File: src/rtl/rc4_key_search_ctrl.sv
`default_nettype none
// +----------------------------------------------------------------------------+
// | rc4_key_search_ctrl                                                        |
// | Sequences init/shuffle/decrypt per candidate key, muxes the S-RAM write    |
// | port and scans the decrypted message for printable text.                   |
// | Optional: RC4_KEY_SEARCH_TIMEOUT_EN adds a per-phase watchdog.             |
// | Revision: 1.0                                                              |
// +----------------------------------------------------------------------------+
module rc4_key_search_ctrl #(
  parameter int                   KEY_WIDTH      = 24,
  parameter logic [KEY_WIDTH-1:0] KEY_START      = 24'h000000,
  parameter logic [KEY_WIDTH-1:0] KEY_END        = 24'h3FFFFF,
  parameter int                   MSG_DEP        = 32,
  parameter int                   TIMEOUT_CYCLES = 4096
) (
  input  logic                       clk,
  input  logic                       reset,
  input  logic                       go,
  output logic [KEY_WIDTH-1:0]       key,
  output logic                       init_start,
  output logic                       shuf_start,
  output logic                       dec_start,
  input  logic                       init_done,
  input  logic                       shuf_done,
  input  logic                       dec_done,
  input  logic [7:0]                 init_addr,
  input  logic [7:0]                 init_wdata,
  input  logic                       init_wren,
  input  logic [7:0]                 shuf_addr,
  input  logic [7:0]                 shuf_wdata,
  input  logic                       shuf_wren,
  input  logic [7:0]                 dec_addr,
  input  logic [7:0]                 dec_wdata,
  input  logic                       dec_wren,
  output logic [7:0]                 s_addr,
  output logic [7:0]                 s_wdata,
  output logic                       s_wren,
  output logic [$clog2(MSG_DEP)-1:0] dmsg_addr,
  input  logic [7:0]                 dmsg_data,
  output logic                       busy,
  output logic                       found,
  output logic                       fail,
  output logic                       timeout_err
);

  localparam int c_K_W = $clog2(MSG_DEP);
  localparam logic [c_K_W-1:0] c_K_LAST = c_K_W'(MSG_DEP - 1);

  localparam logic [3:0] c_ST_IDLE       = 4'd0;
  localparam logic [3:0] c_ST_START_INIT = 4'd1;
  localparam logic [3:0] c_ST_WAIT_INIT  = 4'd2;
  localparam logic [3:0] c_ST_START_SHUF = 4'd3;
  localparam logic [3:0] c_ST_WAIT_SHUF  = 4'd4;
  localparam logic [3:0] c_ST_START_DEC  = 4'd5;
  localparam logic [3:0] c_ST_WAIT_DEC   = 4'd6;
  localparam logic [3:0] c_ST_CHECK_RD   = 4'd7;
  localparam logic [3:0] c_ST_CHECK_CMP  = 4'd8;
  localparam logic [3:0] c_ST_NEXT_KEY   = 4'd9;
  localparam logic [3:0] c_ST_FOUND      = 4'd10;
  localparam logic [3:0] c_ST_FAIL       = 4'd11;

  logic [3:0]           r_state;
  logic [3:0]           w_next_state;
  logic [KEY_WIDTH-1:0] r_key;
  logic [c_K_W-1:0]     r_k;
  logic                 w_idle_like;
  logic                 w_printable;
  logic                 w_last_byte;
  logic                 w_wdog_expired;

  assign w_idle_like = (r_state == c_ST_IDLE) || (r_state == c_ST_FOUND) ||
                       (r_state == c_ST_FAIL);
  assign w_printable = ((dmsg_data >= 8'h61) && (dmsg_data <= 8'h7A)) ||
                       (dmsg_data == 8'h20);
  assign w_last_byte = (r_k == c_K_LAST);

`ifdef RC4_KEY_SEARCH_TIMEOUT_EN
  localparam int c_WDOG_W = $clog2(TIMEOUT_CYCLES + 1);
  localparam logic [c_WDOG_W-1:0] c_WDOG_LAST = c_WDOG_W'(TIMEOUT_CYCLES - 1);

  logic [c_WDOG_W-1:0] r_wdog;
  logic                r_timeout_err;
  logic                w_in_wait;
  logic                w_phase_done;

  assign w_in_wait = (r_state == c_ST_WAIT_INIT) || (r_state == c_ST_WAIT_SHUF) ||
                     (r_state == c_ST_WAIT_DEC);
  assign w_phase_done = ((r_state == c_ST_WAIT_INIT) && init_done) ||
                        ((r_state == c_ST_WAIT_SHUF) && shuf_done) ||
                        ((r_state == c_ST_WAIT_DEC)  && dec_done);
  assign w_wdog_expired = (r_wdog == c_WDOG_LAST);
  assign timeout_err    = r_timeout_err;

  // Counter is held at zero outside WAIT states, so it restarts on every entry.
  always_ff @(posedge clk) begin
    if (reset) begin
      r_wdog        <= '0;
      r_timeout_err <= 1'b0;
    end else begin
      r_wdog <= w_in_wait ? r_wdog + 1'b1 : '0;
      if (w_idle_like && go)
        r_timeout_err <= 1'b0;
      else if (w_in_wait && !w_phase_done && w_wdog_expired)
        r_timeout_err <= 1'b1;
    end
  end
`else
  assign w_wdog_expired = 1'b0;
  assign timeout_err    = 1'b0;
`endif

  always_ff @(posedge clk) begin
    if (reset) r_state <= c_ST_IDLE;
    else       r_state <= w_next_state;
  end

  always_comb begin
    w_next_state = r_state;
    case (r_state)
      c_ST_IDLE, c_ST_FOUND, c_ST_FAIL:
        if (go) w_next_state = c_ST_START_INIT;
      c_ST_START_INIT: w_next_state = c_ST_WAIT_INIT;
      c_ST_WAIT_INIT:
        if (init_done)           w_next_state = c_ST_START_SHUF;
        else if (w_wdog_expired) w_next_state = c_ST_FAIL;
      c_ST_START_SHUF: w_next_state = c_ST_WAIT_SHUF;
      c_ST_WAIT_SHUF:
        if (shuf_done)           w_next_state = c_ST_START_DEC;
        else if (w_wdog_expired) w_next_state = c_ST_FAIL;
      c_ST_START_DEC:  w_next_state = c_ST_WAIT_DEC;
      c_ST_WAIT_DEC:
        if (dec_done)            w_next_state = c_ST_CHECK_RD;
        else if (w_wdog_expired) w_next_state = c_ST_FAIL;
      c_ST_CHECK_RD:   w_next_state = c_ST_CHECK_CMP;
      c_ST_CHECK_CMP:
        if (!w_printable)        w_next_state = c_ST_NEXT_KEY;
        else if (w_last_byte)    w_next_state = c_ST_FOUND;
        else                     w_next_state = c_ST_CHECK_RD;
      c_ST_NEXT_KEY:
        w_next_state = (r_key == KEY_END) ? c_ST_FAIL : c_ST_START_INIT;
      default:         w_next_state = c_ST_IDLE;
    endcase
  end

  // Key range check is plain equality, so a KEY_END below KEY_START wraps the key.
  always_ff @(posedge clk) begin
    if (reset) begin
      r_key <= '0;
      r_k   <= '0;
    end else begin
      if (w_idle_like && go)
        r_key <= KEY_START;
      else if ((r_state == c_ST_NEXT_KEY) && (r_key != KEY_END))
        r_key <= r_key + 1'b1;
      if ((r_state == c_ST_WAIT_DEC) && dec_done)
        r_k <= '0;
      else if ((r_state == c_ST_CHECK_CMP) && w_printable && !w_last_byte)
        r_k <= r_k + 1'b1;
    end
  end

  always_comb begin
    init_start = (r_state == c_ST_START_INIT);
    shuf_start = (r_state == c_ST_START_SHUF);
    dec_start  = (r_state == c_ST_START_DEC);
    busy       = !w_idle_like;
    found      = (r_state == c_ST_FOUND);
    fail       = (r_state == c_ST_FAIL);
    s_addr     = 8'h00;
    s_wdata    = 8'h00;
    s_wren     = 1'b0;
    case (r_state)
      c_ST_START_INIT, c_ST_WAIT_INIT: begin
        s_addr  = init_addr;
        s_wdata = init_wdata;
        s_wren  = init_wren;
      end
      c_ST_START_SHUF, c_ST_WAIT_SHUF: begin
        s_addr  = shuf_addr;
        s_wdata = shuf_wdata;
        s_wren  = shuf_wren;
      end
      c_ST_START_DEC, c_ST_WAIT_DEC: begin
        s_addr  = dec_addr;
        s_wdata = dec_wdata;
        s_wren  = dec_wren;
      end
      default: ;
    endcase
  end

  assign key       = r_key;
  assign dmsg_addr = r_k;

endmodule
`default_nettype wire

File: config.mk
export PLATFORM = asap7
export DESIGN_NAME = rc4_key_search_ctrl
export DESIGN_NICKNAME = d
export VERILOG_FILES = /design/src/rtl/rc4_key_search_ctrl.sv
export SDC_FILE = /design/constraint.sdc
export NUM_CORES = 1
export LEC_CHECK = 0
export BUFFER_PORTS_ARGS = -buffer_cell BUFx2_ASAP7_75t_R
export CAP_MARGIN = 20
export CORE_MARGIN = 1.5
export CORE_UTILIZATION = 49
export CORNER = BC
export CTS_BUF_LIST = BUFx16f_ASAP7_75t_R
export CTS_CLUSTER_SIZE = 40
export DETAILED_ROUTE_END_ITERATION = 8
export GPL_TIMING_DRIVEN = 0
export HOLD_SLACK_MARGIN = 10.0
export PLACE_DENSITY = 0.89
export SETUP_SLACK_MARGIN = 2.0
export SLEW_MARGIN = 20
export SYNTH_ARGS = -nofsm -noshare
export SYNTH_HDL_FRONTEND = slang
export SYNTH_SLANG_ARGS = --single-unit
File: constraint.sdc
# times in ps, capacitances in fF
create_clock -name clk -period 268 [get_ports clk]
set_input_delay 40.2 -clock clk [delete_from_list [all_inputs] [get_ports clk]]
set_output_delay 40.2 -clock clk [all_outputs]
set_load 2 [all_outputs]
**Yosys cells after proc, flatten, opt, wreduce, memory -nomap -nowiden**

Index checks and enable logic that the tools add are counted.

- Input bits: 65
- Output and inout bits: 53
- Word-level logic and storage cells: 56
- Bits in registers: 33

- Eq/ne operators: 19
- Reduce and logical (&&, ||, !) cells: 19
- Add/sub/neg operators: 2
- Muxes and demuxes: 11
- Order comparisons: 2

Operator list:

| kind | count |
|---|---|
| $pmux W8 S3 | 2 |
| $pmux W4 S10 | 1 |
| $mux W4 | 7 |
| $add A24 B1 Y24 const B | 1 |
| $eq A24 B22 Y1 const B | 1 |
| $ne A24 B22 Y1 const B | 1 |
| $eq A4 B3 Y1 const B | 4 |
| $eq A4 B4 Y1 const B | 4 |
| $reduce_or A2 Y1 | 5 |
| $eq A4 B2 Y1 const B | 2 |
| $eq A8 B6 Y1 const B | 1 |
| $ge A8 B7 Y1 const B | 1 |
| $le A8 B7 Y1 const B | 1 |
| $ne A2 B2 Y1 const B | 4 |
| $logic_and A1 B1 Y1 | 6 |
| $add A5 B1 Y5 const B | 1 |
| $eq A5 B5 Y1 const B | 1 |
| $eq A4 B1 Y1 const B | 1 |
| $logic_not A4 Y1 | 1 |
| $reduce_and A4 Y1 | 1 |
| $logic_or A1 B1 Y1 | 3 |
| $pmux W1 S3 | 1 |
| $reduce_or A3 Y1 | 1 |
| $logic_not A1 Y1 | 2 |

**Longest topological paths before layout**

Gate-level depths: netlist of run 1.

- Depth in word-level cells: 5
- Mapped depth: 8
- Mapped depth without buffers: 5

**Least setup slack after synthesis of run 1**

No wires, ideal clock.

- Path kind: reg-to-reg
- Start point: reg r_key[20] (netlist: key[20])
- End point: reg r_key[10] (netlist: key[10])
- Buffers on the path: 1
- Stages on the path, launching flop included: 7
- Clock period less this slack: 221.4 ps
- Setup slack: 46.6 ps
- Required time: 253.0 ps
- Setup time: 15.0 ps
- Arrival time: 206.4 ps
- Path through: DFFHQNx1 -> OR4x1 -> OR5x1 -> AND5x1 -> BUFx4f -> XNOR2x2 -> AND2x2

- Longest elaborated chain between the ends: 2

Ends and longest elaborated chain:

| element | line | RTL |
|---|---|---|
| start: declaration | 64 | `logic [KEY_WIDTH-1:0] r_key;` |
| start signal: assignment | 154 | `r_key <= r_key + 1'b1;` |
| $ne A24 B22 Y1 | 153 | `else if ((r_state == c_ST_NEXT_KEY) && (r_key != KEY_END))` |
| $logic_and A1 B1 Y1 | 153 |  |

No other way between the ends.
A chain may end at the register's enable or synchronous reset.

**Worst setup path in the final report of run 1**

- Start point: reg r_state[2]
- End point: out s_wdata[5]

- Longest elaborated chain between the ends: 3
- Elaborated cells between the ends (all ways): 10
- Classes of those cells: eq/ne (6); mux (1); reduce/logical (3)

Ends and longest elaborated chain:

| element | line | RTL |
|---|---|---|
| start: declaration | 62 | `logic [3:0] r_state;` |
| start signal: assignment | 113 | `if (reset) r_state <= c_ST_IDLE;` |
| start signal: assignment | 114 | `else r_state <= w_next_state;` |
| $eq A4 B3 Y1, or another cell as far along | 172 | `case (r_state)` |
| $reduce_or A2 Y1 | 172 |  |
| $pmux W8 S3 * | 172 |  |
| end: declaration | 36 | `output logic [7:0] s_wdata,` |

Every way passes the cells marked *; elsewhere a longest branch is shown, timed or not.

==> metrics.md, run 1 <==
| Metric | Value |
|---|---|
| Status | `completed` |
| Critical Path Source Type | `register` |
| Htree depth | `2` |
| Synth Instances | `275` |
| Post-detail-place hpwl | `787.3 µm` |
| Final setup TNS | `0 ps` |
| Critical-path maximum fanout | `10` |
| Synth-to-layout area growth | `35.80%` |
| TritonCTS clock tree | `built` |
| Initial drt markers | `63` |
| Antenna Nets Post-Route | `0` |
| Worst r2r path cells | `6` |
| Core area | `67.36 µm²` |
| Max_cap viols | `0` |
| Crit share post-route | `97.58%` |
| Critical path cell sequence | `BUFx2 -> AND3x2 -> BUFx2 -> AO222x2 -> BUFx2` |
| Num CTS Buffers | `5` |
| GRT overflow | `0` |
| Slew Viols, Final | `0` |
| Most frequent cells in the layout | `126 x BUFx2, 35 x INVx1, 31 x DFFHQNx1` |
| Row Count | `30` |
| Pwr Total | `0.9737 mW` |
| CP Capture Type | `primary output` |
| Post-Route Utilization | `69.22%` |
| Worst hold slack | `24.24 ps` |
| Crit-path slowest cell | `DFFHQNx2` |
| Largest net degree at the start of global routing | `13` |
| N_diodes | `0` |
| All-Layer GR Usage | `8.789%` |
| Post-Syn Nets | `340` |
| Top Ports | `118` |
| Crit-path most repeated cell | `BUFx2` |
| Ys Warns | `1` |
| CP top delay family | `buffers and inverters` |
| Clk root buf | `BUFx16f` |
| Slack of the critical path | `6.499 ps` |
| Post-Syn Area | `34.34 µm²` |
| Hold-fix buffers, CTS | `0` |
| Ratio of cells with drive above 1 in the final layout | `53.52%` |
| Placed cell count | `450` |
| Port Buffers | `115` |
| Final instance area | `46.63 µm²` |
| Fraction of registers with async set or reset after synthesis | `0%` |
| Hold crit path type | `in -> reg` |
| Number of gates on the worst path with buffers counted | `5` |
| WHS Path Cells | `2` |
| Starting density of the core | `50.97%` |
| Skew final | `3.243 ps` |
| FF/Latch Area | `9.652 µm²` |
| Full die area | `129.3 µm²` |
| Dpl cell area | `44.47 µm²` |
| Min cycle time layout | `261.5 ps` |
| Yosys cell types | `36` |
| Pre-Repair DR Iteration Count | `2` |
| Die H | `11.37 µm` |
| First-pass GRT wire length | `1461 µm` |
| Most common cell after layout, fill and taps aside | `BUFx2` |
| Clock-pin slew on the worst setup and hold paths | `9 ps` |
| Post-synthesis sequential area ratio | `28.03%` |
| Fill count | `357` |
| Final Wtd Congestion | `0.5671` |
| Vias per cell | `7.336` |
| WP data required | `228 ps` |
| RSZ-0062 raised after global routing | `no` |
| CP peak stage delay | `53 ps` |
| Leakage | `29.83 nW` |
| Max Clock Freq | `3824 MHz` |
| Final Non-Filler Cells | `458` |
| PD cells | `20880 nW/µm²` |
| Endpoints failing setup | `0` |
| Data arrival time of the critical path | `221 ps` |
| Final hold viol count | `0` |
| DR vias | `3360` |
| Top FF cell, synth | `DFFHQNx1` |
| Crit Path Class | `reg -> out` |
| WP buf/inv | `3` |
| Die X | `11.37 µm` |
| Area of the multi-input gates | `21.53 µm²` |
| Routed WL | `970 µm` |
| Synthesis-stage register bit count | `33` |
| Clk Latency, worst-skew pair | `32 ps` |
| Bufs on Longest Clock Path | `2` |
| Routed len/inst | `2.118 µm` |
| DR DRC count | `0` |
| Maximum VDD drop | `7.039 mV` |
| Rel. slew slack | `85.25%` |
| Vias in the first global route | `3120` |
| Average size of a mapped cell | `0.1249 µm²` |
| Nets@finish | `462` |
| Tightest Pin Transition | `47.19 ps` |
| Number of clock sinks | `33` |
| DP Worst Slack | `14.14 ps` |
-- cells in the mapped netlist (all sizes together) (2+ instances only) --
library cell	count	area (µm²)
NAND2	11	0.9623
AOI221	3	0.6124
OA21	10	1.021
AND3	23	2.027
OA211	9	1.050
AND2	8	0.6998
BUF	18	1.502
DFFHQN	33	9.623
OR5	5	0.5832
AO31	7	1.633
OAI21	6	0.6998
OR4	9	0.9331
AOI211	3	0.5249
NOR2	12	1.050
XNOR2	4	0.6561
AOI21	7	0.8165
AND4	8	0.8165
AO222	17	2.974
AND5	5	0.5832
OR3	17	1.487
INV	38	1.662
AO21	9	0.8019
OR2	6	0.5832
NOR3	2	0.3208
-- repair_timing --
item / 4_1_cts / 5_1_grt
endpoints found under the setup margin: 10 / 10
setup buffers: 0 / 1
gates resized for setup: 9 / 5
-- registers in the layout, indices dropped and copies added (netlist names) --
register and count:
key 24, r_state 4, dmsg_addr 5
-- path summary, 6_finish.rpt --
check	from	end	slack, ps
setup / recovery	r_state[2]	s_wdata[5]	6
hold / removal	reset	r_state[2]	24
setup reg to reg	key[10]	key[10]	35
hold reg to reg	key[19]	key[19]	41
-- layout make-up --
type,count,share of cell area (%)
well taps,60,3.752
inverters,38,3.690
clock buffers,5,3.440
multi-input cells,185,46.19
repair buffers,116,18.17
plain buffers,17,3.408
flip-flops and latches,33,20.70
tie cells,1,0.09381
clock inverters,3,0.5629
-- metal layers --
layer | wire (µm) | track usage (%) | vias to the layer above
M7 | 0 | 0 | -
M1 | - | - | 1268
M6 | 0 | 0 | 0
M3 | 436 | 17.18 | 271
M2 | 321 | 18.00 | 1732
M5 | 99 | 4.331 | 0
M4 | 113 | 3.492 | 89
-- cell families (layout without fill, tap and decap cells) --
| family | Yosys count | count (layout) | share of synthesized area, % |
|---|---|---|---|
| other cells | 1 | 1 | 0.1274 |
| xor+xnor | 5 | 5 | 2.378 |
| simple gates | 107 | 107 | 29.72 |
| flops | 33 | 33 | 28.03 |
| compound gates | 73 | 73 | 30.53 |
| buf+inv | 56 | 179 | 9.214 |
-- power by group --
group | switching, mW | internal, mW
logic | 0.250 | 0.236
clock network | 0.0931 | 0.177
registers | 0.0120 | 0.206
total | 0.355 | 0.619
No activity file was read; power rests on OpenSTA's default activity.
==> inputs of run 2 (changes only) <==
--- a/config.mk
+++ b/config.mk
@@ -5,10 +5,11 @@
 export SDC_FILE = /design/constraint.sdc
 export NUM_CORES = 1
 export LEC_CHECK = 0
+export ABC_AREA = 1
 export BUFFER_PORTS_ARGS = -buffer_cell BUFx2_ASAP7_75t_R
 export CAP_MARGIN = 20
 export CORE_MARGIN = 1.5
-export CORE_UTILIZATION = 49
+export CORE_UTILIZATION = 50
 export CORNER = BC
 export CTS_BUF_LIST = BUFx16f_ASAP7_75t_R
 export CTS_CLUSTER_SIZE = 40
==> run 2 against run 1 <==
Compared with the run above: hold slack better by 7.5 ps; core utilization is 0.20 points lower; via count is 0.83% lower; highest routed layer unchanged; largest cell class unchanged.
==> metrics.md, run 2 <==
| Metric | Value |
|---|---|
| Top cells by area, synth | `DFFHQNx1 25%, NOR2x1 9.7%, NAND2x1 7.8%` |
| Rel. slew slack | `85.97% (+0.72 points)` |
| Starting density of the core | `52.17% (+1.2 points)` |
| PD cells | `18150 nW/µm² (-13%)` |
| Maximum VDD drop | `6.382 mV (-9.3%)` |
| Die H | `11.71 µm (+3.0%)` |
| Most common cell in the synthesized netlist | `INVx1` |
| Largest net degree at the start of global routing | `11 (-2)` |
| First-pass GRT wire length | `1471 µm (+0.68%)` |
| WP buf/inv | `3 (unchanged)` |
| Routed WL | `931 µm (-4.0%)` |
| Synthesis-stage register bit count | `33 (unchanged)` |
| DR vias | `3332 (-0.83%)` |
| Initial drt markers | `72 (+14%)` |
| Htree depth | `2 (unchanged)` |
| Bufs on Longest Clock Path | `2 (unchanged)` |
| Row Count | `31 (+3.3%)` |
| Endpoints failing setup | `0 (unchanged)` |
| Status | `completed` |
| Post-detail-place hpwl | `799.8 µm (+1.6%)` |
| Most frequent cells in the layout | `120 x BUFx2, 47 x INVx1, 42 x NOR2x1` |
| Max_cap viols | `0 (unchanged)` |
| Dpl cell area | `48.23 µm² (+8.5%)` |
| Tightest Pin Transition | `44.89 ps (-2.300 ps)` |
| CP Capture Type | `primary output` |
| DR DRC count | `0 (unchanged)` |
| TritonCTS clock tree | `built` |
| Slew Viols, Final | `0 (unchanged)` |
| Critical Path Source Type | `register` |
| Die X | `11.71 µm (+3.0%)` |
| Average size of a mapped cell | `0.1130 µm² (-9.5%)` |
| Ratio of cells with drive above 1 in the final layout | `45.12% (-8.4 points)` |
| Pre-Repair DR Iteration Count | `4 (+2)` |
| Final setup TNS | `0 ps (unchanged)` |
| Clock-pin slew on the worst setup and hold paths | `7 ps (about the same)` |
| Top Ports | `118 (unchanged)` |
| Yosys cell types | `30 (-17%)` |
| Num CTS Buffers | `5 (unchanged)` |
| Antenna Nets Post-Route | `0 (unchanged)` |
| Area of the multi-input gates | `24.70 µm² (+15%)` |
| Core area | `72.77 µm² (+8.0%)` |
| Most common cell after layout, fill and taps aside | `BUFx2` |
| Crit-path slowest cell | `DFFHQNx1` |
| Top FF cell, synth | `DFFHQNx1` |
| Final instance area | `50.23 µm² (+7.7%)` |
| Number of flip-flops in the largest register | `24 (unchanged)` |
| Number of clock sinks | `33 (unchanged)` |
| Routed len/inst | `1.780 µm (-16%)` |
| Ys Warns | `1 (unchanged)` |
| WP data required | `228 ps (about the same)` |
| Post-Syn Area | `37.97 µm² (+11%)` |
| Vias per cell | `6.371 (-13%)` |
| CP peak stage delay | `44 ps (-10 ps)` |
| Max Clock Freq | `3866 MHz (+1.1%)` |
| Port Buffers | `116 (+0.87%)` |
| Min cycle time layout | `258.6 ps (-2.857 ps)` |
| Fill count | `423 (+18%)` |
| Data arrival time of the critical path | `218 ps (-3 ps)` |
| Fraction of registers with async set or reset after synthesis | `0% (unchanged)` |
| RSZ-0062 raised after global routing | `no` |
| Hold crit path type | `in -> reg` |
| Nets@finish | `525 (+14%)` |
| Full die area | `137.2 µm² (+6.1%)` |
| Clk root buf | `BUFx16f` |
| Leakage | `31.52 nW (+5.6%)` |
| FF/Latch Area | `9.623 µm² (-0.30%)` |
| N_diodes | `0 (unchanged)` |
| Final Wtd Congestion | `0.5313 (-6.3%)` |
| Hold-fix buffers, CTS | `0 (unchanged)` |
| Critical-path maximum fanout | `10 (unchanged)` |
| Synth-to-layout area growth | `32.30%` |
| Crit Path Class | `reg -> out` |
| Skew final | `1.989 ps (-1.254 ps)` |
| Clk Latency, worst-skew pair | `31 ps (about the same)` |
| Final hold viol count | `0 (unchanged)` |
| Synth top cells by count | `49 x INVx1, 42 x NOR2x1, 34 x NAND2x1` |
| Crit-path most repeated cell | `BUFx2` |
| Yosys top cell by area | `DFFHQNx1` |
| Vias in the first global route | `3193 (+2.3%)` |
| Crit share post-route | `96.51% (-1.1 points)` |
| Post-synthesis sequential area ratio | `25.35% (-2.7 points)` |
| GRT overflow | `0 (unchanged)` |
| Post-Syn Nets | `401 (+18%)` |
| All-Layer GR Usage | `8.096% (-0.69 points)` |
| CP top delay family | `buffers and inverters` |
| Synth Instances | `336 (+22%)` |
| Top-area cell type share of the netlist area | `25.35% (-2.7 points)` |
| Critical path cell sequence | `INVx1 -> NOR2x1 -> AND2x4 -> BUFx2 -> OA21x2 -> AO221x1 -> BUFx2` |
run 2: changes by cell type in the layout (fill, tap and decap cells not counted), moves of 16 or more:
cell     delta
OA21x2     +16
OR3x1      -17
AOI21x1    +16
NAND2x1    +23
AO222x2    -17
NOR2x1     +30
AO221x1    +17
run 2: where the power goes:
group / total (mW) / leakage, nW / internal (mW) / switching [mW]
Combinational: 0.439 / 24.4 / 0.199 / 0.240
Clock: 0.256 / 1.73 / 0.173 / 0.0831
Sequential: 0.216 / 5.43 / 0.205 / 0.0109
Total: 0.912 / 31.5 / 0.578 / 0.334
run 2: final timing paths:
| path | end | start | slack (ps) | cells after the start |
|---|---|---|---|---|
| worst max-delay path | s_addr[6] | r_state[3] | 9 | 7 |
| worst min-delay path | r_state[2] | reset | 32 | 3 |
| worst max register to register | key[7] | key[8] | 45 | 10 |
| worst min register to register | key[15] | key[15] | 44 | 1 |
run 2: worst reg2reg max path: stages, from the launching register on:
cell	delay (ps)
DFFHQNx1	51
NOR2x1	22
INVx1	15
NOR2x1	12
NAND2x1	14
NOR2x2	10
AOI21x1	23
BUFx6f	25
INVx4	12
OAI21x1	11
AND3x2	20
run 2: kinds of logic (layout without fill, tap and decap cells):
group / after synthesis / in the layout / share of synthesized area [%]
AND/OR/NAND/NOR: 136 / 136 / 34.52
AO/OA/AOI/OAI: 93 / 93 / 28.26
buffers and inverters: 68 / 193 / 9.639
flip-flops: 33 / 33 / 25.35
XOR/XNOR: 5 / 5 / 2.112
other: 1 / 1 / 0.1152
run 2: metrics by stage:
step | power, mW | hold slack, ps | utilization (%) | setup slack (ps) | cells
finish | 0.9116 | 31.78 | 69.02 | 9.356 | 523
floorplan | 0.5308 | 40.23 | - | 53.17 | 336
global placement | 0.6469 | 42.63 | 66.28 | 27.53 | 514
CTS | 0.9102 | 30.87 | 68.80 | 2.386 | 522
global route | 0.9382 | 32.27 | 69.02 | 2.387 | 523
detailed placement | 0.6518 | 43.69 | 66.28 | 23.42 | 514
run 2: metal layers:
layer | global-route usage [%] | up-vias | wire (µm)
M7 | 0 | - | 0
M6 | 0 | 0 | 0
M5 | 2.050 | 0 | 28
M4 | 2.951 | 32 | 114
M3 | 15.82 | 232 | 407
M2 | 18.45 | 1717 | 381
M1 | - | 1351 | -
run 2: area by class of cell:
type,instances,area share [%]
timing repair buffer,117,17.01
multi-input combinational,234,49.17
clock inverter,3,0.3483
clock buffer,5,3.193
tap,62,3.599
tie,1,0.08708
sequential,33,19.16
inverter,58,5.573
buffer,10,1.858
run 2: repair_timing:
action                                  4_1_cts  5_1_grt
endpoints found under the setup margin       11       11
gates resized for setup                       4        2
setup buffers                                 0        1
==> inputs of run 3 (changes only) <==
--- a/config.mk
+++ b/config.mk
@@ -8,6 +8,7 @@
 export ABC_AREA = 1
 export BUFFER_PORTS_ARGS = -buffer_cell BUFx2_ASAP7_75t_R
 export CAP_MARGIN = 20
+export CORE_ASPECT_RATIO = 1.1
 export CORE_MARGIN = 1.5
 export CORE_UTILIZATION = 50
 export CORNER = BC
==> run 3 against run 2 <==
Compared with the run above: combinational power grew 0.9%; die area about the same; critical path depth did not move; sequential power about the same; routed wire length decreased by 0.32%; core utilization down 0.52 points; setup slack worse by 1.7 ps; clock skew is 0.58 ps higher; first-iteration DRC count grew 15%; design area up 0.41%; critical endpoint is now s_wdata[5]; largest cell class unchanged; non-clock buffer count grew 1; sequential cell count stayed put.
==> metrics.md, run 3 (synthesis results as in run 2) <==
| Metric | Value |
|---|---|
| Core area | `73.61 µm² (+1.2%)` |
| Crit Path Class | `reg -> out` |
| Nets@finish | `526 (+0.19%)` |
| Die H | `12.14 µm (+3.6%)` |
| Post-Route Utilization | `68.51% (-0.52 points)` |
| Num CTS Buffers | `5 (unchanged)` |
| Clk root buf | `BUFx16f` |
| Die X | `11.31 µm (-3.5%)` |
| Hold Startpoint | `reset` |
| Skew final | `2.566 ps (+0.5770 ps)` |
| PD cells | `18130 nW/µm² (about the same)` |
| Slew Viols, Final | `0 (unchanged)` |
| CP peak stage delay | `44 ps (about the same)` |
| Maximum VDD drop | `5.727 mV (-10%)` |
| Bufs on Longest Clock Path | `2 (unchanged)` |
| Crit share post-route | `97.13% (+0.62 points)` |
| GRT overflow | `0 (unchanged)` |
| Critical path cell sequence | `INVx1 -> NOR2x1 -> AND2x4 -> BUFx2 -> OA21x2 -> AO221x1 -> BUFx2` |
| Min cycle time layout | `260.3 ps (+1.666 ps)` |
| Max_cap viols | `0 (unchanged)` |
| Status | `completed` |
| Top Ports | `118 (unchanged)` |
| WP data required | `228 ps (about the same)` |
| TritonCTS clock tree | `built` |
| Max Clock Freq | `3842 MHz (-0.64%)` |
| DR DRC count | `0 (unchanged)` |
| CP top delay family | `buffers and inverters` |
| Largest net degree at the start of global routing | `11 (unchanged)` |
| Htree depth | `2 (unchanged)` |
| Crit-path slowest cell | `DFFHQNx1` |
| Critical Path Source Type | `register` |
| WP buf/inv | `3 (unchanged)` |
| Most frequent cells in the layout | `120 x BUFx2, 47 x INVx1, 42 x NOR2x1` |
| Worst r2r path cells | `10 (unchanged)` |
| RSZ-0062 raised after global routing | `no` |
| Routed len/inst | `1.758 µm (-1.3%)` |
| Worst hold endpoint | `r_state[2]` |
| Number of clock sinks | `33 (unchanged)` |
| Starting density of the core | `51.57% (-0.60 points)` |
| Leakage | `31.63 nW (+0.37%)` |
| Rel. slew slack | `85.77% (-0.20 points)` |
| Worst hold slack | `31.75 ps (-0.02320 ps)` |
| Row Count | `33 (+6.5%)` |
| Fill count | `397 (-6.1%)` |
| Most common cell after layout, fill and taps aside | `BUFx2` |
| Worst r2r src | `r_state[2]` |
| Initial drt markers | `83 (+15%)` |
| Hold-fix buffers, CTS | `0 (unchanged)` |
| Vias per cell | `6.142 (-3.6%)` |
| First-pass GRT wire length | `1467 µm (-0.27%)` |
| Clock-pin slew on the worst setup and hold paths | `7 ps (about the same)` |
| Vias in the first global route | `3162 (-0.97%)` |
| Ratio of cells with drive above 1 in the final layout | `45.45% (+0.34 points)` |
| Critical-path maximum fanout | `10 (unchanged)` |
| N_diodes | `0 (unchanged)` |
| RR Endpoint | `key[4]` |
| All-Layer GR Usage | `8.093% (about the same)` |
| Final Non-Filler Cells | `528 (+0.96%)` |
| Data arrival time of the critical path | `220 ps (+2 ps)` |
| Routed WL | `928 µm (-0.32%)` |
| Port Buffers | `116 (unchanged)` |
| WHS Path Cells | `3 (unchanged)` |
| DR vias | `3243 (-2.7%)` |
| Dpl cell area | `48.35 µm² (+0.24%)` |
| Endpoints failing setup | `0 (unchanged)` |
| Number of flip-flops in the largest register | `24 (unchanged)` |
| Final Wtd Congestion | `0.5469 (+2.9%)` |
| R2r setup slk | `46 ps (about the same)` |
| CP Capture Type | `primary output` |
| Placed cell count | `518 (+0.78%)` |
| Post-detail-place hpwl | `791.1 µm (-1.1%)` |
| Final setup TNS | `0 ps (unchanged)` |
| Synth-to-layout area growth | `32.84%` |
| Antenna Nets Post-Route | `0 (unchanged)` |
| Full die area | `137.3 µm² (about the same)` |
| Crit-path most repeated cell | `BUFx2` |
| Final hold viol count | `0 (unchanged)` |
| Clk Latency, worst-skew pair | `32 ps (about the same)` |
| Hold crit path type | `in -> reg` |
| Setup crit start | `r_state[3]` |
| Number of gates on the worst path with buffers counted | `7 (unchanged)` |
| Tightest Pin Transition | `45.55 ps (+0.6533 ps)` |
| Pre-Repair DR Iteration Count | `4 (unchanged)` |
| Final instance area | `50.43 µm² (+0.41%)` |
[run 3: through the flow]
step	power [mW]	setup slack [ps]
after global routing	0.9437	2.309
after detailed placement	0.6517	23.94
after CTS	0.9085	1.687
final	0.9145	7.689
after floorplan	0.5308	53.17
after global placement	0.6489	24.66
[run 3: tightest hold or removal path: stages]
cell    delay (ps)
BUFx2           15
INVx1            6
OA21x2          12
[run 3: area by class of cell]
type	count	area (µm²)	share of cell area, %
clock buffers	5	1.604	3.180
clock inverters	3	0.1604	0.3180
plain buffers	10	0.9331	1.850
flip-flops and latches	33	9.637	19.11
well taps	66	1.925	3.816
multi-input cells	234	24.70	48.97
inverters	58	2.799	5.551
repair buffers	118	8.631	17.11
tie cells	1	0.04374	0.08673
[run 3: worst max-delay path by stage]
stage,to,slack (ps)
after floorplan,s_addr[0],53
after global placement,s_wdata[5],25
after detailed placement,s_wdata[5],24
after CTS,s_wdata[5],2
after global routing,s_wdata[5],2
final,s_wdata[5],8
[run 3: what timing repair did]
action	CTS	global route
setup buffers	0	2
gates resized for setup	3	4
setup endpoints to repair	11	11
[run 3: layer usage]
metal / GRT usage [%] / share of wire, % / wire, µm / vias up
M7: 0 / 0 / 0 / -
M6: 0 / 0 / 0 / 0
M5: 2.046 / 3.2 / 30 / 0
M4: 3.183 / 14 / 132 / 36
M3: 16.24 / 45 / 416 / 191
M2: 17.88 / 38 / 348 / 1663
M1: - / - / - / 1353
[run 3: power breakdown]
| group | leakage (nW) | switching (mW) | internal, mW |
|---|---|---|---|
| Clock | 1.71 | 0.0811 | 0.172 |
| Sequential | 5.47 | 0.0118 | 0.206 |
| Combinational | 24.4 | 0.242 | 0.202 |
